**src/rtl/input_script_player.sv**
```systemverilog
// input_script_player: replays a stored script of timed KEY/SW events, passes physical inputs through when idle.
// Ports: CLOCK_50/reset (sync, active-high); start/abort/loop control; KEY_in/SW_in physical inputs;
//        wr_* script write port (ignored while busy); KEY_out/SW_out registered outputs to the game core;
//        busy (LOAD/WAIT/APPLY), done (DONE), step_idx (current script entry).
module input_script_player #(
   parameter int N_KEYS  = 4,
   parameter int N_SW    = 10,
   parameter int DEPTH   = 16,
   parameter int DELAY_W = 16,
   localparam int AW     = $clog2(DEPTH)
) (
   input  logic               CLOCK_50,
   input  logic               reset,
   input  logic               start,
   input  logic               abort,
   input  logic               loop,
   input  logic [N_KEYS-1:0]  KEY_in,
   input  logic [N_SW-1:0]    SW_in,
   input  logic               wr_en,
   input  logic [AW-1:0]      wr_addr,
   input  logic [DELAY_W-1:0] wr_delay,
   input  logic [N_KEYS-1:0]  wr_key,
   input  logic [N_SW-1:0]    wr_sw,
   input  logic               wr_last,
   output logic [N_KEYS-1:0]  KEY_out,
   output logic [N_SW-1:0]    SW_out,
   output logic               busy,
   output logic               done,
   output logic [AW-1:0]      step_idx
);
   typedef enum logic [2:0] {IDLE, LOAD, WAIT, APPLY, DONE} state_t;
   state_t state, state_n;
   logic [AW-1:0]      idx, idx_n;
   logic [DELAY_W-1:0] cnt, cnt_n;
   logic [N_KEYS-1:0]  key_n;
   logic [N_SW-1:0]    sw_n;
   logic [DELAY_W-1:0] mem_delay [DEPTH];
   logic [N_KEYS-1:0]  mem_key [DEPTH];
   logic [N_SW-1:0]    mem_sw [DEPTH];
   logic               mem_last [DEPTH];
   logic               at_end;
   assign busy     = state == LOAD || state == WAIT || state == APPLY;
   assign done     = state == DONE;
   assign step_idx = idx;
   assign at_end   = mem_last[idx] || idx == AW'(DEPTH - 1);
   // script memory survives reset so a loaded demo can be replayed after a board reset
   always_ff @(posedge CLOCK_50) begin
      if (wr_en && !busy) begin
         mem_delay[wr_addr] <= wr_delay;
         mem_key[wr_addr]   <= wr_key;
         mem_sw[wr_addr]    <= wr_sw;
         mem_last[wr_addr]  <= wr_last;
      end
   end
   always_ff @(posedge CLOCK_50) begin
      if (reset) begin
         state   <= IDLE;
         idx     <= '0;
         cnt     <= '0;
         KEY_out <= '1;
         SW_out  <= '0;
      end else begin
         state   <= state_n;
         idx     <= idx_n;
         cnt     <= cnt_n;
         KEY_out <= key_n;
         SW_out  <= sw_n;
      end
   end
   always_comb begin
      state_n = state;
      idx_n   = idx;
      cnt_n   = cnt;
      key_n   = KEY_out;
      sw_n    = SW_out;
      case (state)
         IDLE: begin
            key_n = KEY_in;
            sw_n  = SW_in;
            if (start && !abort) begin
               idx_n   = '0;
               key_n   = '1;
               sw_n    = '0;
               state_n = LOAD;
            end
         end
         LOAD: begin
            cnt_n   = mem_delay[idx];
            state_n = WAIT;
         end
         WAIT: begin
            if (cnt == '0) state_n = APPLY;
            else cnt_n = cnt - DELAY_W'(1);
         end
         APPLY: begin
            key_n   = mem_key[idx];
            sw_n    = mem_sw[idx];
            idx_n   = at_end ? (loop ? '0 : idx) : idx + AW'(1);
            state_n = (at_end && !loop) ? DONE : LOAD;
         end
         DONE: begin
            if (start) begin
               idx_n   = '0;
               key_n   = '1;
               sw_n    = '0;
               state_n = LOAD;
            end
         end
         default: state_n = IDLE;
      endcase
      // abort freezes everything and drops to IDLE; passthrough starts on the next cycle
      if (abort && state != IDLE) begin
         state_n = IDLE;
         idx_n   = idx;
         cnt_n   = cnt;
         key_n   = KEY_out;
         sw_n    = SW_out;
      end
   end
endmodule

```
**config.mk**
```make
export PLATFORM = ihp-sg13g2
export DESIGN_NAME = input_script_player
export DESIGN_NICKNAME = d
export VERILOG_FILES = /design/src/rtl/input_script_player.sv
export SDC_FILE = /design/constraint.sdc
export NUM_CORES = 1
export LEC_CHECK = 0
export BUFFER_PORTS_ARGS = -buffer_cell sg13g2_buf_2
export CAP_MARGIN = 20
export CORE_MARGIN = 24
export CORE_UTILIZATION = 50
export CTS_CLUSTER_DIAMETER = 50
export DETAILED_ROUTE_END_ITERATION = 6
export PLACE_DENSITY = 0.72
export SKIP_LAST_GASP = 1
export SYNTH_ARGS = -nofsm -noshare
export SYNTH_HDL_FRONTEND = slang
export SYNTH_SLANG_ARGS = --single-unit
```
**constraint.sdc**
```tcl
create_clock -name CLOCK_50 -period 1.6 [get_ports CLOCK_50]
set_input_delay 0.24 -clock CLOCK_50 [delete_from_list [all_inputs] [get_ports CLOCK_50]]
set_output_delay 0.24 -clock CLOCK_50 [all_outputs]
set_load 0.02 [all_outputs]
```
==> results of run 1 <==
[how the worst max path moves through the flow]
stage / startpoint / end / cells past startpoint / slack (ps)
floorplan: cnt[0]$_SDFFE_PP0P_ / cnt[5]$_SDFFE_PP0P_ / 10 / 140
global placement: register / cnt[10]$_SDFFE_PP0P_ / 6 / 120
detailed placement: register / cnt[10]$_SDFFE_PP0P_ / 7 / -150
CTS: register / SW_out[4]$_SDFFE_PP0P_ / 8 / 50
global route: register / SW_out[4]$_SDFFE_PP0P_ / 8 / -60
finish: register / register / 9 / 90
[through the flow]
step / util / instances / cell area [um^2]
final: 0.641 / 2599 / 58200
after global routing: 0.641 / 2599 / 58200
after CTS: 0.640 / 2598 / 58200
after detailed placement: 0.574 / 2430 / 52200
after global placement: 0.574 / 2429 / 52200
after floorplan: - / 2285 / 50300
[cell type report]
class                           count  area share
Clock buffer                      132      0.0983
Clock inverter                     33     0.00436
Inverter                           15     0.00143
Multi-Input combinational cell    985       0.302
Sequential cell                   537       0.452
Tie cell                          537      0.0669
Timing Repair Buffer              360      0.0757
[per-layer routing]
metal	wire length, um	share of wire
Metal2	44900	0.51
Metal3	42100	0.48
Metal4	1140	0.013
Metal5	17	0.00019
[registers in the layout, summed over array words and instances (netlist names), named ones only]
name       cells
KEY_out        4
SW_out        10
cnt           16
mem_delay    256
mem_key       64
mem_last      16
mem_sw       160
state          3
step_idx       4
[timing repair]
action                                  in CTS  in global routing
pin swaps                                    1                  1
setup buffers                                3                  1
endpoints found under the setup margin       9                 40
resized for setup                            2                  9
[cell families (layout without fill, tap and decap cells)]
kind of cell	Yosys count	in the layout	share of synthesized area
AOI/OAI and AO/OA	123	123	0.0269
xor gates and xnor gates	1	1	0.000313
buffers and inverters	226	540	0.0542
DFF	537	537	0.567
muxes	644	644	0.308
other	1	537	0.000157
and+or+nand+nor	217	217	0.0427
[cells in the final DEF (no fill, tap or decap), drive strengths merged, types with 16 or more instances in the layout]
cell type and n:
nor3 16, nor2b 38, dfrbpq 537, nand2b 25, mux4 131, mux2 513
a221oi 16, nand2 21, buf 492, nor2 60, inv 48, nand3 16
a21oi 52, tiehi 537, o21ai 37
[power by group through the flow]
stage          clock network, W  registers (W)  logic (W)
2_1_floorplan                 0         0.0231    0.00301
3_3_place_gp                  0         0.0234    0.00353
3_5_place_dp                  0         0.0235    0.00363
4_1_cts                  0.0165         0.0234    0.00369
5_1_grt                  0.0170         0.0236    0.00404
6_report                 0.0164         0.0234    0.00371
==> results_dict.tcl, run 1 <==
set metrics [dict create \
    finalClockSkew_ps 14.7 \
    overflow 0 \
    clk_pin_slew_ps 20 \
    grt_pass1_vias 17200 \
    setup_violations 0 \
    cp_slowest_cell "nor4_1" \
    synth.most_common_cell "dfrbpq_1" \
    switching_share 0.168 \
    areaGrowthSynthToFinish_pct 25.6 \
    cellLeakagePower_nw 2550 \
    yosys_register_bits 537 \
    post_drt_wl_per_cell_um 33.9 \
    die_w_um 353 \
    slew_violations 0 \
    worst_slack_ps 88.8 \
    drv_cap 0 \
    tritoncts "built" \
    drv_fanout 1 \
    gp_congestion 0.480 \
    ir_worst_vdd_mv 11.2 \
    core_mm2 0.0909 \
    cts-htree-levels 4 \
    cp_top_family "simple AND/OR/NAND/NOR gates" \
    hpwlAfterDp_um 64700 \
    cp.buffers_inverters 3 \
    synth_cell_type_count 37 \
    grt_usage 0.0933 \
    clock-root-buffer "buf_16" \
    cts_sinks 537 \
    ys_warn_count 1 \
    post-route-min-period_ps 1510 \
    synth_top_area_frac 0.567 \
    grt.busiest_layer "Metal2" \
    regArea_mm2 0.0263 \
    p_int_w 0.0362 \
    cp.required_ps 1820 \
    grt_max_degree 17 \
    rsz0062_at_grt "true" \
    r2r_setup_slack_ps 90 \
    avgSynthCellArea_um2 26.5 \
    drtIter0Drc 579 \
    start_util 0.510 \
    power.share.clock 0.377 \
    hold_end "mem_delay[13][12]$_DFFE_PP_" \
    totalPowerFinal_w 0.0435 \
    min_path_cells 2 \
    seq_area_frac_synth 0.567 \
    cp.arrival_ps 1730 \
    row_count 79 \
    pwr-share-seq 0.538 \
    drive_above_1_share 0.153 \
    multi_input_area_mm2 0.0176 \
    antenna_found_initial 0 \
    dieHeight_um 353 \
    drt_first_pass_iters 5 \
    place_ws_ps -145 \
    power_density_mw_per_mm2 747 \
    netlist_instances 1749 \
    drc 0 \
    hold_buffers 0 \
    hold_violations 0 \
    violations "fanout limit" \
    path_cells "buf_8 > buf_8 > buf_1 > nor2b_1 > a22oi_1 > and3_1 > and4_1 > nor4_1 > a21o_1" \
    io_pins 75 \
    fin_setup_tns_ps 0 \
    finalHoldWorstSlack_ps 101 \
    power_switching_w 0.00729 \
    clockBufferDepth 3 \
    path_max_fanout 6 \
    routed_via_density 6.01 \
    yosys-top-cells-count "dfrbpq_1, mux2_1, mux4_1" \
    fin_crit_sh 0.945 \
    final_nets 2594 \
    gr-usage-metal4 0.000205 \
    rr_worst_depth 9 \
    grt_pass1_wl_um 133000 \
    synth_top_area_cell "dfrbpq_1" \
    max_stage_delay_ps 250 \
    antenna_cells 0 \
    tightestPinTransition_ps 305 \
    synthTopCellsByArea "dfrbpq_1, mux2_1, mux4_1" \
    p_comb_frac 0.085 \
    critPathLaunchType "register" \
    vias 15600 \
    cpMostUsedCell "buf_8" \
    port_buffers 74 \
    fillers 4014 \
    antenna_left 0 \
    crit_type "reg -> reg" \
    min_from "wr_delay[12]" \
    grtUsagemetal3 0.162 \
    fmax_mhz 662 \
    use_metal2 0.216 \
    netlist_area_mm2 0.0464 \
    status "complete, but fails checks" \
    hold_path_class "in -> reg" \
    routed_wl_um 88200 \
    dominantRegCellSynth "dfrbpq_1" \
    relSlewSlack 0.878 \
    cts_buffers 103 \
    die_area_mm2 0.124 \
    clk_latency_ps 350 \
    cp-end-kind "register" \
    nWellTaps 0 \
]
No activity file was read; power rests on OpenSTA's default activity.
==> run 2: changes to the inputs <==
- CORE_ASPECT_RATIO: unset -> 1.1
==> run 2 against run 1 <==
  * Wire length decreased by 1.4%
  * Total power decreased by 6.3%
  * The flow still finishes with violations (fanout limit)
  * First-iteration DRC count increased by 6.6%
  * Largest cell class unchanged
==> results_dict.tcl, run 2 (synthesis gave the netlist of run 1 again) <==
set metrics [dict create \
    status "complete, but fails checks" \
    violations "fanout limit" \
    wl_metal4_um 989 \
    finalHoldWorstSlack_ps 113 \
    die_area_mm2 0.124 \
    grt_pass1_vias 16700 \
    rr_worst_depth 8 \
    fillers 4150 \
    finalClockSkew_ps 9.30 \
    areaGrowthSynthToFinish_pct 21.9 \
    placed_cells 2415 \
    critPathLaunchType "register" \
    grt_pass1_wl_um 130000 \
    post_drt_wl_per_cell_um 34.1 \
    slew_violations 0 \
    cp_slowest_cell "dfrbpq_1" \
    relSlewSlack 0.862 \
    final_common_cell "tiehi" \
    routed_wl_um 86900 \
    drtIter0Drc 617 \
    gp_congestion 0.500 \
    start_util 0.510 \
    die_w_um 338 \
    clk_latency_ps 330 \
    min_from "wr_delay[12]" \
    cts-htree-levels 4 \
    grt_usage 0.0910 \
    max_stage_delay_ps 250 \
    wl_metal3_um 39600 \
    row_count 83 \
    tightestPinTransition_ps 346 \
    hold_buffers 0 \
    drv_cap 0 \
    port_buffers 74 \
    totalPowerFinal_w 0.0408 \
    cp.arrival_ps 1740 \
    r2r_setup_slack_ps 70 \
    vias 15100 \
    antenna_cells 0 \
    grt_max_degree 17 \
    fin_setup_tns_ps 0 \
    antenna_left 0 \
    setup_violations 0 \
    post-route-min-period_ps 1530 \
    drt_first_pass_iters 5 \
    routed_via_density 5.94 \
    largest_reg_flops 256 \
    drt-metal2-wl_um 46300 \
    final_cell_mix "tiehi, dfrbpq_1, mux2_1" \
    io_pins 75 \
    cellLeakagePower_nw 2610 \
    hold_path_class "in -> reg" \
    drive_above_1_share 0.134 \
    ir_worst_vdd_mv 11.4 \
    cp.required_ps 1810 \
    clockBufferDepth 3 \
    final_nets 2570 \
    nWellTaps 0 \
    path_depth 8 \
    fin_crit_sh 0.958 \
    cp.buffers_inverters 2 \
    path_cells "buf_8 > mux2_1 > mux4_1 > nor2_1 > a21o_1 > nand3_1 > a221oi_1 > buf_2" \
    fmax_mhz 652 \
    path_max_fanout 8 \
    cts_sinks 537 \
    clock-root-buffer "buf_16" \
    tritoncts "built" \
    cp_top_family "multiplexers" \
    hpwlAfterDp_um 65000 \
    drv_fanout 1 \
    largest-register "mem_delay" \
    cp-end-kind "register" \
    clk_pin_slew_ps 20 \
    drc 0 \
    dieHeight_um 367 \
    crit_type "reg -> reg" \
    core_mm2 0.0910 \
    cts_buffers 96 \
    overflow 0 \
    stdcell_count 2552 \
    hold_violations 0 \
    reg.largest.list "mem_delay (256), mem_sw (160), mem_key (64)" \
    antenna_found_initial 0 \
    power_density_mw_per_mm2 721 \
]
run 2: cell count changes in the layout (fill, tap and decap cells not counted), sizes merged:
cell / before / now
buf: 492 / 447
inv: 48 / 46
run 2: where the power goes:
group          total, W  internal [W]  switching (W)
Clock            0.0137       0.00934        0.00441
Sequential       0.0234        0.0223        0.00113
Combinational   0.00363       0.00240        0.00124
run 2: final cells by class:
| cell class | count | area, um^2 | share of cell area |
|---|---|---|---|
| clock buffer | 104 | 4630 | 0.0819 |
| timing repair buffer | 343 | 3820 | 0.0676 |
| inverter | 15 | 83.5 | 0.00148 |
| sequential | 537 | 26300 | 0.465 |
| clock inverter | 31 | 216 | 0.00382 |
| multi-input combinational | 985 | 17600 | 0.311 |
| tie | 537 | 3900 | 0.0689 |
run 2: worst min path at each step:
stage	depth (start not counted)	to
global placement	2	SW_out[5]$_SDFFE_PP0P_
global route	2	mem_delay[15][12]$_DFFE_PP_
detailed placement	2	SW_out[6]$_SDFFE_PP0P_
finish	2	mem_delay[15][12]$_DFFE_PP_
CTS	2	mem_delay[15][12]$_DFFE_PP_
floorplan	2	cnt[10]$_SDFFE_PP0P_
run 2: metrics by stage:
step | utilization | setup slack, ps | instance area (um^2)
floorplan | - | 140 | 50300
global placement | 0.567 | -87.6 | 51600
detailed placement | 0.567 | -105 | 51600
CTS | 0.620 | -11.1 | 56400
global route | 0.621 | -19.0 | 56500
finish | 0.621 | 67.2 | 56500
run 2: timing repair:
action                                  CTS  global route
endpoints found under the setup margin   47           178
pin swaps                                 1             6
gates resized for setup                   6            14
setup buffers                             0             2
run 2: routing by layer:
layer	track usage	vias up	part of all wire
Metal3	0.153	137	0.46
Metal4	0.000235	2	0.011
Metal2	0.216	7039	0.53
Metal5	0	-	0.000012
Metal1	-	7969	-
